<file path="src/rtl/wdt_reset_req_if.sv">
// Watchdog reset requester bus: control inputs from the supervising logic and the
// request/status outputs returned by the watchdog.
interface wdt_reset_req_if #(
   parameter int TIMEOUT_WIDTH = 20
);
   logic                     enable;
   logic                     kick;
   logic [TIMEOUT_WIDTH-1:0] timeout_load;
   logic                     reset_req_n;
   logic                     warn;
   logic                     busy;
   logic [7:0]               expire_cnt;

   modport master (
      output enable, kick, timeout_load,
      input  reset_req_n, warn, busy, expire_cnt
   );

   modport slave (
      input  enable, kick, timeout_load,
      output reset_req_n, warn, busy, expire_cnt
   );
endinterface

</file>
<file path="src/rtl/wdt_reset_req.sv">
// Watchdog reset requester: issues a fixed-length active-low reset request when kicks stop.
// Optional early-warning flag is built only when WDT_WARN_EN is defined.
module wdt_reset_req #(
   parameter int TIMEOUT_WIDTH = 20,
   parameter int PULSE_LEN     = 16,
   parameter int HOLDOFF_LEN   = 256,
   parameter int WARN_MARGIN   = 1024
) (
   input logic             tx_clk,
   input logic             reset_n_in,
   wdt_reset_req_if.slave  bus
);

   typedef enum logic [1:0] {
      DISABLED = 2'd0,
      ARMED    = 2'd1,
      PULSE    = 2'd2,
      HOLDOFF  = 2'd3
   } state_t;

   localparam int PULSE_W = $clog2(PULSE_LEN);
   localparam int HOLD_W  = $clog2(HOLDOFF_LEN);
   localparam int PH_W    = (PULSE_W > HOLD_W) ? PULSE_W : HOLD_W;
   localparam int CNT_W   = (TIMEOUT_WIDTH > PH_W) ? TIMEOUT_WIDTH : PH_W;

   localparam logic [CNT_W-1:0] PULSE_LAST = CNT_W'(PULSE_LEN - 1);
   localparam logic [CNT_W-1:0] HOLD_LAST  = CNT_W'(HOLDOFF_LEN - 1);
   localparam logic [CNT_W-1:0] CNT_ONE    = CNT_W'(1);

   state_t           state, state_next;
   logic [CNT_W-1:0] cnt, cnt_next;
   logic [CNT_W-1:0] eff_load;
   logic [7:0]       expire_q, expire_next;
   logic             req_n_q, busy_q;

   // A zero timeout would never let the counter leave zero cleanly, so it behaves as 1.
   assign eff_load = (bus.timeout_load == '0) ? CNT_ONE : CNT_W'(bus.timeout_load);

   always_comb begin
      state_next  = state;
      cnt_next    = cnt;
      expire_next = expire_q;
      case (state)
         DISABLED: begin
            if (bus.enable) begin
               state_next = ARMED;
               cnt_next   = eff_load;
            end
         end
         ARMED: begin
            if (!bus.enable) begin
               state_next = DISABLED;
               cnt_next   = '0;
            end else if (bus.kick) begin
               cnt_next = eff_load;
            end else if (cnt != '0) begin
               cnt_next = cnt - CNT_ONE;
            end else begin
               state_next = PULSE;
               cnt_next   = PULSE_LAST;
               if (expire_q != 8'hFF) begin
                  expire_next = expire_q + 8'd1;
               end
            end
         end
         // The shared counter runs down LEN-1..0, so each timed state lasts exactly LEN cycles.
         PULSE: begin
            if (cnt == '0) begin
               state_next = HOLDOFF;
               cnt_next   = HOLD_LAST;
            end else begin
               cnt_next = cnt - CNT_ONE;
            end
         end
         HOLDOFF: begin
            if (cnt != '0) begin
               cnt_next = cnt - CNT_ONE;
            end else if (bus.enable) begin
               state_next = ARMED;
               cnt_next   = eff_load;
            end else begin
               state_next = DISABLED;
               cnt_next   = '0;
            end
         end
         default: begin
            state_next = DISABLED;
            cnt_next   = '0;
         end
      endcase
   end

   always_ff @(posedge tx_clk or negedge reset_n_in) begin
      if (!reset_n_in) begin
         state    <= DISABLED;
         cnt      <= '0;
         expire_q <= 8'd0;
         req_n_q  <= 1'b1;
         busy_q   <= 1'b0;
      end else begin
         state    <= state_next;
         cnt      <= cnt_next;
         expire_q <= expire_next;
         req_n_q  <= (state_next != PULSE);
         busy_q   <= (state_next == PULSE) || (state_next == HOLDOFF);
      end
   end

   assign bus.reset_req_n = req_n_q;
   assign bus.busy        = busy_q;
   assign bus.expire_cnt  = expire_q;

`ifdef WDT_WARN_EN
   localparam logic [CNT_W-1:0] WARN_TH = CNT_W'(WARN_MARGIN);

   logic warn_q, warn_next;

   // Warning follows the next counter value; a kick reload always clears it.
   always_comb begin
      warn_next = (state_next == ARMED) && (cnt_next <= WARN_TH) &&
                  !((state == ARMED) && bus.kick);
   end

   always_ff @(posedge tx_clk or negedge reset_n_in) begin
      if (!reset_n_in) begin
         warn_q <= 1'b0;
      end else begin
         warn_q <= warn_next;
      end
   end

   assign bus.warn = warn_q;
`else
   assign bus.warn = 1'b0;
`endif

endmodule

</file>
<file path="src/flat_wrapper.sv">
// flat-port wrapper written by rule: the top's interface ports become plain ports
module wdt_reset_req_flat 
#(
   parameter int TIMEOUT_WIDTH = 20,
   parameter int PULSE_LEN     = 16,
   parameter int HOLDOFF_LEN   = 256,
   parameter int WARN_MARGIN   = 1024
)
  (tx_clk, reset_n_in, bus_enable, bus_kick, bus_timeout_load, bus_reset_req_n, bus_warn, bus_busy, bus_expire_cnt);
  wdt_reset_req_if #(.TIMEOUT_WIDTH(TIMEOUT_WIDTH)) bus_i ();
  input logic tx_clk;
  input logic reset_n_in;
  input wire logic [$bits(bus_i.enable)-1:0] bus_enable;
  input wire logic [$bits(bus_i.kick)-1:0] bus_kick;
  input wire logic [$bits(bus_i.timeout_load)-1:0] bus_timeout_load;
  output wire logic [$bits(bus_i.reset_req_n)-1:0] bus_reset_req_n;
  output wire logic [$bits(bus_i.warn)-1:0] bus_warn;
  output wire logic [$bits(bus_i.busy)-1:0] bus_busy;
  output wire logic [$bits(bus_i.expire_cnt)-1:0] bus_expire_cnt;
  assign bus_i.enable = bus_enable;
  assign bus_i.kick = bus_kick;
  assign bus_i.timeout_load = bus_timeout_load;
  assign bus_reset_req_n = bus_i.reset_req_n;
  assign bus_warn = bus_i.warn;
  assign bus_busy = bus_i.busy;
  assign bus_expire_cnt = bus_i.expire_cnt;
  wdt_reset_req #(.TIMEOUT_WIDTH(TIMEOUT_WIDTH), .PULSE_LEN(PULSE_LEN), .HOLDOFF_LEN(HOLDOFF_LEN), .WARN_MARGIN(WARN_MARGIN)) u_core (.tx_clk(tx_clk), .reset_n_in(reset_n_in), .bus(bus_i));
endmodule
</file>
<file path="config.mk">
export PLATFORM = ihp-sg13g2
export DESIGN_NAME = wdt_reset_req_flat
export DESIGN_NICKNAME = d
export VERILOG_FILES = /design/src/rtl/wdt_reset_req_if.sv /design/src/rtl/wdt_reset_req.sv /design/src/flat_wrapper.sv
export SDC_FILE = /design/constraint.sdc
export NUM_CORES = 1
export LEC_CHECK = 0
export BUFFER_PORTS_ARGS = -buffer_cell sg13g2_buf_2
export CORE_MARGIN = 25
export CORE_UTILIZATION = 35
export CTS_BUF_LIST = sg13g2_buf_8
export DETAILED_ROUTE_END_ITERATION = 10
export GPL_TIMING_DRIVEN = 0
export SLEW_MARGIN = 20
export SYNTH_ARGS = -nofsm -noshare
export SYNTH_HDL_FRONTEND = slang
export SYNTH_SLANG_ARGS = --single-unit
export TNS_END_PERCENT = 100
</file>
<file path="constraint.sdc">
create_clock -name tx_clk -period 1.71 [get_ports tx_clk]
set_input_delay 0.2565 -clock tx_clk [delete_from_list [all_inputs] [get_ports tx_clk]]
set_output_delay 0.2565 -clock tx_clk [all_outputs]
set_load 0.05 [all_outputs]
</file>
==> flow_results.org, run 1 <==
** Run status
- Status :: finished, final reports clean

** STA
- Of the available clock period, the critical path in the final layout requires 0.924.
- Setup TNS after final layout :: 0 ns
- Clock tree skew after final layout :: 0.00258 ns
- Max-fanout violation count :: 0
- Final hold violation count :: 0
- The count of final max-slew check failures came to 0.
- At the pin with the least slew margin, the transition time is around 0.35 ns.
- Peak Freq :: between 0.6 and 0.7 GHz
- Worst rel slew slack :: 0.859
- Final critical path time including I/O delays and setup :: 1.58 ns
- Setup violations remaining at the end of the flow were counted as 0.
- RSZ-0062 raised after global routing :: no

** Global route
- GRT overflow :: 0
- All-Layer GR Usage :: 0.0522
- The initial antenna violation count was 0.
- The number of global-route vias before repair was a little under 2k.
- Pin count of the biggest net entering global routing :: 9
- Global-route wire length before repair :: approximately 12 mm

** Cells and area
- Antenna diode count :: 0
- Leaving out fill and tap cells, the most frequent cells in the layout are 36 x buf_2, 33 x o21ai_1, 31 x dfrbpq_1.
- Final layout net count :: 310
- Leaving out fill and tap cells, the most frequent cell in the layout is buf_2.
- At the end of the flow the core is filled with cells to 0.436.
- Fillers :: 591
- Of the cells placed in the final design, the portion with a size suffix greater than 1 is 0.186.
- Compared with the post-synthesis result, the final layout area differs by 17.8%.

** Logic synthesis
- Sequential area share after synthesis :: 0.442
- Gate count of the mapped netlist :: between 200 and 250
- Average instance area after synthesis :: between 15 and 20 um2
- Post-Synthesis Net Count :: around 250
- Most frequently used flop master after synthesis :: dfrbpq_1
- Distinct cells, synth :: 28
- In this run, synthesis produced a sequential element count of 31.
- Post-synthesis instance area :: around 3400 um2
- Number of synthesis warnings :: 1

** Worst hold path
- The path class of the tightest hold or removal check is input pin to register.
- Worst Hold Launch :: bus_timeout_load[6]

** Power
- Power comes to 2.26 mW.
- Power spread over the standard cell area amounts to about 560 nW/um2.
- Total leakage power :: around 340 nW
- VDD sags by at most 6.57 mV.

** Place
- IO Port Bufs :: 32
- The congestion estimate from routability-driven global placement came to 0.484.
- Final HPWL DP :: about 6.3 mm

** Detailed routing
- Wire length on Metal3 :: 3.38 mm
- Post-route Metal2 wirelength :: ~4.4 mm
- DRC viols :: 0
- Detailed-route via count :: approximately 1.9k
- For this block, the routed nets add up to about 8.0 mm of wire.
- Drt via density :: 6.64
- Wire length per cell after detailed routing :: ~28 um
- Detailed routing placed a total of 276 um of wire on Metal4.
- Detailed-router iteration count before antenna repair :: 4
- In this run the remaining antenna-violating nets after routing total 0.
- For this block, the initial DRC count from the detailed router was 141.

** Critical path
- The number of cells on the worst reg-to-reg path is 7.
- Among all stages on the critical path, the largest delay is contributed by nor4_2.
- Cell mode on critical path :: nand3_1
- Critical Path Stages :: 7
- The critical path in this run is classified as register to register.
- WP data arrival :: 1.63 ns
- The worst register-to-register path ends at u_core.cnt[18].
- Cell-by-cell trace of the critical path :: nor4_2 -> nand3_1 -> o21ai_1 -> buf_2 -> buf_1 -> nand3_1 -> nand3_1
- Minimum setup slack among reg-to-reg paths :: roughly 0.13 ns
- At the worst endpoint, the required time is 1.76 ns.
- In this design, the largest share of critical-path delay is due to simple AND/OR/NAND/NOR gates.
- STA classifies the critical path endpoint as a register.
- Peak per-stage delay on the critical path :: about 0.34 ns
- The critical path ends at u_core.cnt[18].
- Startpoint type of the worst setup path :: register
- Reg2Reg Launch Point :: u_core.cnt[17]
- In this run the worst path has a maximum fanout of 8.
- Buf+Inv Stages, Crit Path :: 2
- The critical path starts at u_core.cnt[17].

** Clocking
- CTS placed an instance of buf_8 at the clock tree root.
- The clock net in this run drives a total of 31 sinks.
- Clock network latency to the later pin of the worst-skew pair :: about 0.17 ns
- H-tree lvl count :: 3
- Counting the buffers created by CTS gives 9.
- The clock passes through at most 2 buffers.
- After clock tree synthesis, the repair step resized 0 gates.
- Clock-pin slew was measured on the worst setup and hold paths at approximately 0.02 ns.
- CTS tree :: built
- Hold Buf Count CTS :: 0

** Die
- The total area inside the core boundary comes to between 9000 and 10000 um2.
- DIE AREA :: around 22000 um2
- Starting density of the core :: 0.370
- The flow inserted 0 tap cells.
- In this run the horizontal extent of the chip is ~150 um.
- Die boundary height :: between 100 and 150 um
- In this run the count of I/O pins placed on the die edge is 35.
- Number of core rows :: 25

** Run
- The tool flagged a number of max-cap violations equal to 0.
[state kept, by name, indices dropped and copies added, names as in the netlist]
| signal | flops |
|---|---|
| u_core.cnt | 20 |
| u_core.bus.expire_cnt | 8 |
| u_core.bus.busy | 1 |
| u_core.bus.reset_req_n | 1 |
| u_core.state | 1 |
[where the power goes]
group | internal, mW | switching [mW]
Sequential | 1.20 | 0.116
Clock | 0.386 | 0.203
Combinational | 0.157 | 0.198
Total | 1.75 | 0.516
[tightest hold or removal path, delay by kind of cell]
family,cells,cell delay (ns)
buf+inv,2,0.09
compound gates,1,0.05
[how the worst min path moves through the flow]
stage / to / slack (ns) / cells after the start
floorplan: u_core.cnt[14] / 0.30 / 2
global placement: u_core.bus.expire_cnt[7] / 0.29 / 1
detailed placement: u_core.bus.expire_cnt[7] / 0.30 / 1
CTS: u_core.cnt[6] / 0.25 / 3
global route: u_core.cnt[6] / 0.25 / 3
finish: u_core.cnt[6] / 0.27 / 3
[cells in the mapped netlist, types with 7 or more instances]
master	count	area share
and2_1	8	0.021
dfrbpq_1	31	0.44
nor4_1	7	0.022
nand4_1	8	0.025
buf_1	7	0.015
nor2_1	13	0.027
nand2_1	8	0.017
nand3_1	26	0.069
a22oi_1	11	0.035
a21oi_1	14	0.037
inv_1	17	0.027
o21ai_1	33	0.087
[cell families (layout without fill, tap and decap cells)]
| logic type | after synthesis | after routing | share of synthesized area |
|---|---|---|---|
| buf+inv | 27 | 83 | 0.0496 |
| simple gates | 101 | 101 | 0.303 |
| flops | 31 | 31 | 0.442 |
| mux | 2 | 2 | 0.0105 |
| other cells | 1 | 1 | 0.00211 |
| compound gates | 64 | 64 | 0.181 |
| xor+xnor | 3 | 3 | 0.0127 |
[layer usage]
| metal | share of wire | track usage |
|---|---|---|
| Metal5 | 0 | 0 |
| Metal4 | 0.034 | 0 |
| Metal3 | 0.42 | 0.0754 |
| Metal2 | 0.54 | 0.141 |
[per-stage QoR]
step                hold slack, ns  instance area [um2]  cells  worst slack [ns]
floorplan                    0.296                 3440    229             0.454
global placement             0.291                 3730    261             0.199
detailed placement           0.300                 3810    272            0.0549
CTS                          0.255                 4030    282            0.0351
global route                 0.254                 4050    285            0.0114
finish                       0.267                 4050    285             0.130
[cell type report]
type	count	area, um2	share of cell area
inverters	17	92.5	0.0228
clock buffers	9	212	0.0524
repair buffers	46	394	0.0972
multi-input cells	170	1740	0.430
clock inverters	1	5.44	0.00134
flip-flops and latches	31	1520	0.375
tie cells	1	7.26	0.00179
plain buffers	10	78.0	0.0193
[timing repair]
action / in CTS / in global routing
setup endpoints to repair: 0 / 10
hold endpoints to repair: 0 / 0
setup buffers: 0 / 3
(Power assumes the default switching activity.)
==> inputs of run 2 (changes only) <==
Settings changed: CORE_ASPECT_RATIO set to 0.9.
==> flow_results.org, run 2 (synthesis results as in run 1) <==
** Run status
- Status :: finished, final reports clean

** Die
- Taps Inserted :: 0
- The die is ~150 um wide.
- The floorplan step defined a core boundary enclosing roughly 9400 um2.
- For this configuration, the core starts out at a cell density of 0.366.
- In this run the count of I/O pins placed on the die edge is 35.
- In this run the core area contains 24 standard-cell rows.
- The die covers about 22000 um2.
- Die boundary height :: roughly 140 um

** STA
- Setup repair after global routing left no endpoint under its margin.
- Final critical path time including I/O delays and setup :: 1.57 ns
- The number of max-fanout violations in the final report was 0.
- Final worst-path cycle share :: 0.917
- Setup slack after layout :: ~0.14 ns
- Setup violations remaining at the end of the flow were counted as 0.
- Clock tree skew after final layout :: about 0.0044 ns
- Setup total negative slack on the finished layout was measured at 0 ns.
- Peak Freq :: around 0.64 GHz
- Max-slew violation count :: 0
- Final hold violation count :: 0
- Worst-Margin Slew :: between 0.3 and 0.4 ns
- The worst pin sits at a relative slew slack of 0.856.

** Worst hold path
- Worst Hold Launch :: bus_timeout_load[4]
- The path class of the tightest hold or removal check is input pin to register.

** Detailed routing
- Post-route Metal2 wirelength :: 3.81 mm
- Remaining antenna violation count :: 0
- DRC viols :: 0
- Wires add up to roughly 8 mm.
- Metal4 Routed Length :: approximately 310 um
- Using the TritonRoute via totals, the vias-per-cell ratio works out to ~6.7.
- Wire length per cell after detailed routing :: 27.8 um
- The first routing iteration left around 120 violations.
- The first detailed-routing pass ran for 4 iterations.
- Wire segments on Metal3 add up to 3.81 mm in the final route.
- Detailed-route via count :: 1905

** Cells and area
- Area grow syn2layout :: 17.8%
- Antenna diode count :: 0
- Biggest register :: u_core.cnt
- Final layout net count :: 310
- Top library cells by usage in the layout, fill and taps aside :: 36 x buf_2, 33 x o21ai_1, 31 x dfrbpq_1
- For this run, the number of standard cells in the final layout without fillers is approximately 290.
- Area used by multi-input combinational logic :: between 1500 and 2000 um2
- Most common library cell in the layout ignoring fill and taps :: buf_2
- Fillers :: between 600 and 700
- Sequential cell area :: 1520 um2
- The register with the most flip-flops in the layout has 20 of them.
- In the final layout, the share of cells above drive strength 1 is 0.186.
- Summing all non-filler instances in the final layout gives an area of a little over 4000 um2.

** Critical path
- Worst-path fanout max :: 8
- Start point of the critical path :: u_core.cnt[0]
- The worst register-to-register path begins at u_core.cnt[0].
- STA classifies the critical path endpoint as a register.
- Startpoint type of the worst setup path :: register
- At the worst endpoint, the arrival time is between 1.5 and 2 ns.
- The critical path is of the register to register type.
- The worst register-to-register path has a setup slack of around 0.14 ns.
- Data on the critical path is required at its endpoint by 1.75 ns.

** Global route
- Global-route wire length before repair :: about 12 mm
- Entering global routing, the biggest net connects 9 pins.
- Via count of the first global-routing pass :: approximately 2k
- GRT overflow :: 0
- The initial antenna violation count is 0.
- All-Layer GR Usage :: 0.0491

** Place
- The count of buffers added on input and output ports is 32.
- Routability-driven placement finished with a final weighted congestion of ~0.5.
- Prior to clock tree synthesis, the placed netlist has a worst setup slack of around 0.06 ns.
- Cell count after placement :: 272
- Summed over all nets, the half-perimeter wirelength after detailed placement is ~6.3 mm.
- Area after detailed placement :: roughly 3800 um2

** Power
- Tot Pwr :: approximately 2.3 mW
- Power share of the sequential group :: 0.581
- Switching power :: around 0.53 mW
- Total leakage power :: 350 nW
- The share of total power dissipated in the clock network is 0.263.
- In this run the power density over the cells is roughly 560 nW/um2.
- Of the total power, the share spent switching nets is 0.232.
- Combinational share of power :: 0.156
- Internal power of the cells :: 1.75 mW
- Worst voltage drop across the vdd grid :: 4.38 mV

** Clocking
- CTS placed an instance of buf_8 at the clock tree root.
- Clock network latency to the later pin of the worst-skew pair :: 0.17 ns
- TritonCTS buffer count :: 9
- H-tree lvl count :: 3
- The clock drives 31 sinks.
- Counting along the longest clock path gives a buffer depth of 2.
- Clock slew seen by the registers of the worst setup and hold paths :: approximately 0.030 ns
- TritonCTS built the clock tree.

** Run
- The tool flagged a number of max-cap violations equal to 0.
-- run 2: routing by layer --
| metal | share of wire | up-vias | global-route usage |
|---|---|---|---|
| Metal5 | 0 | - | 0 |
| Metal4 | 0.039 | 0 | 0 |
| Metal3 | 0.48 | 64 | 0.0842 |
| Metal2 | 0.48 | 860 | 0.115 |
| Metal1 | - | 981 | - |
-- run 2: per-stage QoR --
| stage | utilization | hold slack, ns |
|---|---|---|
| final | 0.431 | 0.268 |
| after floorplan | - | 0.296 |
| after detailed placement | 0.405 | 0.296 |
| after global routing | 0.431 | 0.261 |
| after global placement | 0.397 | 0.294 |
| after CTS | 0.428 | 0.257 |
-- run 2: power by group through the flow --
stage | Combinational [mW] | Sequential [mW] | Clock (mW)
floorplan | 0.258 | 1.30 | 0
global placement | 0.336 | 1.32 | 0
detailed placement | 0.350 | 1.33 | 0
CTS | 0.351 | 1.32 | 0.608
global route | 0.402 | 1.34 | 0.646
finish | 0.355 | 1.32 | 0.599
-- run 2: repair_timing --
action / CTS / global route
endpoints found under the hold margin: 0 / 0
hold buffers: 0 / 0
setup buffers: 0 / 3
gates resized for setup: 0 / 0
endpoints found under the setup margin: 0 / 8
-- run 2: final timing paths --
| path | end | depth (start not counted) |
|---|---|---|
| min in group asynchronous | u_core.bus.expire_cnt[4] | 2 |
| max | u_core.bus.expire_cnt[4] | 8 |
| min | u_core.cnt[4] | 3 |
| max reg2reg | u_core.bus.expire_cnt[4] | 8 |
| max in group asynchronous | u_core.cnt[2] | 4 |
| min reg2reg | u_core.bus.expire_cnt[3] | 2 |
-- run 2: worst max-delay path, cell delays in order (launching register included) --
cell	delay, ns
dfrbpq_1	0.24
nor4_2	0.21
and4_1	0.19
buf_2	0.10
buf_2	0.09
buf_1	0.16
nand4_1	0.21
nor2_1	0.16
a21oi_1	0.09
-- run 2: area by class of cell --
type                    count  share of cell area
inverters                  17              0.0228
plain buffers              10              0.0193
clock inverters             1             0.00134
clock buffers               9              0.0524
multi-input cells         170               0.430
flip-flops and latches     31               0.375
tie cells                   1             0.00179
repair buffers             46              0.0972
==> inputs of run 3 (changes only) <==
Settings changed: ABC_AREA set to 1.
==> flow_results.org, run 3 <==
** Detailed routing
- Drt via density :: slightly below 6
- Detailed-route via count :: 2041
- After the first detailed-routing iteration, the DRC count stood at 113.
- Remaining antenna violation count :: 0
- For this run, design rule violations remaining after detail routing come to 0.
- Routed wire length :: around 8.1 mm
- Wire length on Metal3 :: approximately 3.5 mm
- Wire length per cell after detailed routing :: between 20 and 25 um
- The first detailed-routing pass took 4 iterations.
- For this block, wires on Metal2 add up to ~4.3 mm.
- After detailed routing, the Metal4 layer carries 291 um of wire.
- Signal routing reaches up to Metal5.

** Logic synthesis
- The share of the Yosys chip area taken by registers is 0.409.
- The most common cell in the synthesized netlist is nand2_1.
- Seq cells post-synth :: 31
- Ranked by total cell area, the synthesized netlist is headed by dfrbpq_1 41%, nand2_1 19%, nor2_1 6.6%.
- Area share of the largest cell type after synthesis :: 0.409
- Average instance area after synthesis :: around 12 um2
- Synthesis handed over a netlist of between 200 and 300 instances.
- The most used flip-flop cell after synthesis is dfrbpq_1.
- In the synthesized netlist, the cells that appear most often are 95 x nand2_1, 34 x nor2_1, 33 x inv_1.
- The cell area that synthesis handed to floorplanning was between 3000 and 4000 um2.
- In this run, distinct cell masters in the synthesized netlist total 25.
- The biggest area contributor in the post-synthesis netlist is dfrbpq_1.
- Post-Synthesis Net Count :: approximately 320
- For this run, the number of Yosys warnings is 1.

** Die
- Tap insertion was completed with 0 tapcells.
- The total area inside the core boundary comes to around 10000 um2.
- I/O Pins :: 35
- DIE AREA :: about 23000 um2
- Width of the chip :: 159 um
- Starting density of the core :: 0.364
- Number of core rows :: 25
- Die boundary height :: between 100 and 150 um

** Global route
- All-Layer GR Usage :: 0.0487
- Entering global routing, the biggest net connects 9 pins.
- Via count of the first global-routing pass :: about 2.1k
- Initial antenna violation count :: 0
- The first global-routing pass estimated approximately 13 mm of wire.
- GRT overflow :: 0

** Clocking
- Clock slew seen by the registers of the worst setup and hold paths :: approximately 0.030 ns
- Number of buffers on the longest clock path :: 2
- Sink Count :: 31
- Hold Buf Count CTS :: 0
- Root Buffer :: buf_8
- Clock latency on the worst-skew pair, taken at its later pin, is 0.17 ns.
- TritonCTS built the clock tree.
- In this run, CTS created clock tree buffers numbering 9.
- H-tree lvl count :: 3

** Cells and area
- Top library cells by usage in the layout, fill and taps aside :: 95 x nand2_1, 35 x buf_2, 34 x nor2_1, 34 x inv_1, 31 x dfrbpq_1
- Share of final-layout standard cells stronger than drive strength 1 :: 0.153
- Final cell utilization of the core :: 0.424
- Counting flops per register, the top entry is u_core.cnt.
- The register with the most flip-flops in the layout has 20 of them.
- Finished layout cell area :: ~4300 um2
- Most common library cell in the layout ignoring fill and taps :: nand2_1
- The area growth from synthesis to layout is 16.5%.
- 0 antenna diodes ended up in the layout.
- Final layout net count :: 379

** Place
- During placement, the flow inserted port buffers numbering 33.
- After legalization and detailed placement, the total HPWL measured ~6.6 mm.
- Timing analysis after detailed placement gives a worst setup slack of -0.0135 ns.
- Area after detailed placement :: between 4000 and 5000 um2
- The congestion estimate from routability-driven global placement came to approximately 0.47.

** STA
- The clock period could shrink to 1.50 ns.
- The final number of hold-violating endpoints is 0.
- Setup violations remaining at the end of the flow were counted as 0.
- Headroom to the max-slew limit came out at 0.860.
- The clock arrives with 0.00222 ns of skew.
- At the pin with the least slew margin, the transition time is 0.350 ns.
- The count of final max-slew check failures came to 0.
- Max-fanout violation count :: 0
- Dividing the final minimum period by the clock period gives 0.876.
- The tightest hold path in the finished design has a slack of about 0.28 ns.
- Derived from the worst setup path, the maximum achievable clock frequency is about 0.67 GHz.
- RSZ-0062 raised after global routing :: no
- Setup slack after layout :: 0.212 ns

** Critical path
- Length in cells of the worst reg-to-reg path :: 9
- The worst register-to-register path has a setup slack of between 0.2 and 0.25 ns.
- Traced cell by cell, the critical path runs through buf_1 -> nand3_1 -> inv_1 -> nand4_1 -> nand2_2 -> buf_8 -> buf_2 -> nand2_1 -> a22oi_1.
- At the worst endpoint, the required time is ~1.8 ns.
- Startpoint type of the worst setup path :: register
- Worst-path fanout max :: 8
- Endpoint of the worst register-to-register path :: u_core.cnt[8]
- STA classifies the critical path endpoint as a register.
- Data on the critical path arrives at its endpoint at ~1.5 ns.
- In this run the critical register-to-register path is launched from u_core.bus.busy.
- The slowest stage of the critical path belongs to the cell nand3_1.
- Peak per-stage delay on the critical path :: roughly 0.20 ns
- The critical path is of the register to register type.

** Power
- Total leakage power :: ~380 nW
- Power density of the placed cells :: 493 nW/um2
- Across the VDD grid, the largest voltage drop is around 3.7 mV.

** Worst hold path
- The worst hold path belongs to the class input pin to register.
- The startpoint identified for the worst hold timing path is bus_timeout_load[15].
- Hold Crit Endpoint :: u_core.cnt[15]
- Counting instances, the worst hold path has a depth of 3.

** Run status
- Status :: finished, final reports clean

** Run
- Number of maximum-capacitance constraint violations :: 0
==> run 3: where the power goes <==
part	internal (mW)	switching (mW)
clock	0.387	0.203
sequential	1.13	0.0773
combinational	0.153	0.189
==> run 3: kinds of logic after synthesis <==
logic type                after synthesis  synth area share
and+or+nand+nor                       177             0.380
buffers and inverters                  39            0.0649
AOI/OAI and AO/OA                      37            0.0937
DFF                                    31             0.409
xor gates and xnor gates               13            0.0508
other                                   1           0.00195
==> run 3: critical path: cells and delay by family, from the launching register on <==
kind	cells	cell delay, ns
AOI/OAI and AO/OA	1	0.09
DFF	1	0.18
and+or+nand+nor	4	0.66
buffers and inverters	4	0.45
==> run 3: through the flow <==
step / cells / setup TNS, ns / power (mW)
after floorplan: 298 / 0 / 1.45
after global placement: 331 / 0 / 1.54
after detailed placement: 342 / -0.0135 / 1.55
after CTS: 354 / 0 / 2.15
after global routing: 354 / 0 / 2.24
final: 354 / 0 / 2.14
==> run 3: what timing repair did <==
action,CTS,global route
setup buffers,2,0
endpoints found under the setup margin,4,6
resized for setup,0,1
pin swaps,2,0
==> run 3: worst max-delay path by stage <==
| stage | start | end | slack, ns | depth (start not counted) |
|---|---|---|---|---|
| after detailed placement | u_core.cnt[10] | u_core.cnt[8] | -0.01 | 9 |
| after floorplan | u_core.bus.expire_cnt[0] | u_core.bus.expire_cnt[2] | 0.42 | 9 |
| after global placement | u_core.cnt[11] | u_core.cnt[3] | 0.20 | 10 |
| after global routing | u_core.bus.busy | u_core.cnt[19] | 0.01 | 14 |
| after CTS | u_core.bus.busy | u_core.cnt[8] | 0.14 | 12 |
| final | u_core.bus.busy | u_core.cnt[8] | 0.21 | 9 |
==> run 3: final cells by class <==
class	count	area [um2]
Inverter	34	187
Sequential cell	31	1520
Buffer	5	54.4
Clock buffer	9	212
Clock inverter	1	5.44
Multi-Input combinational cell	227	1950
Fill cell	660	5880
Tie cell	1	7.26
Timing Repair Buffer	46	396
==> run 3: metal layers <==
| layer | GRT usage | vias up |
|---|---|---|
| Metal5 | 0 | - |
| Metal4 | 0 | 5 |
| Metal3 | 0.0750 | 43 |
| Metal2 | 0.126 | 907 |
| Metal1 | - | 1086 |
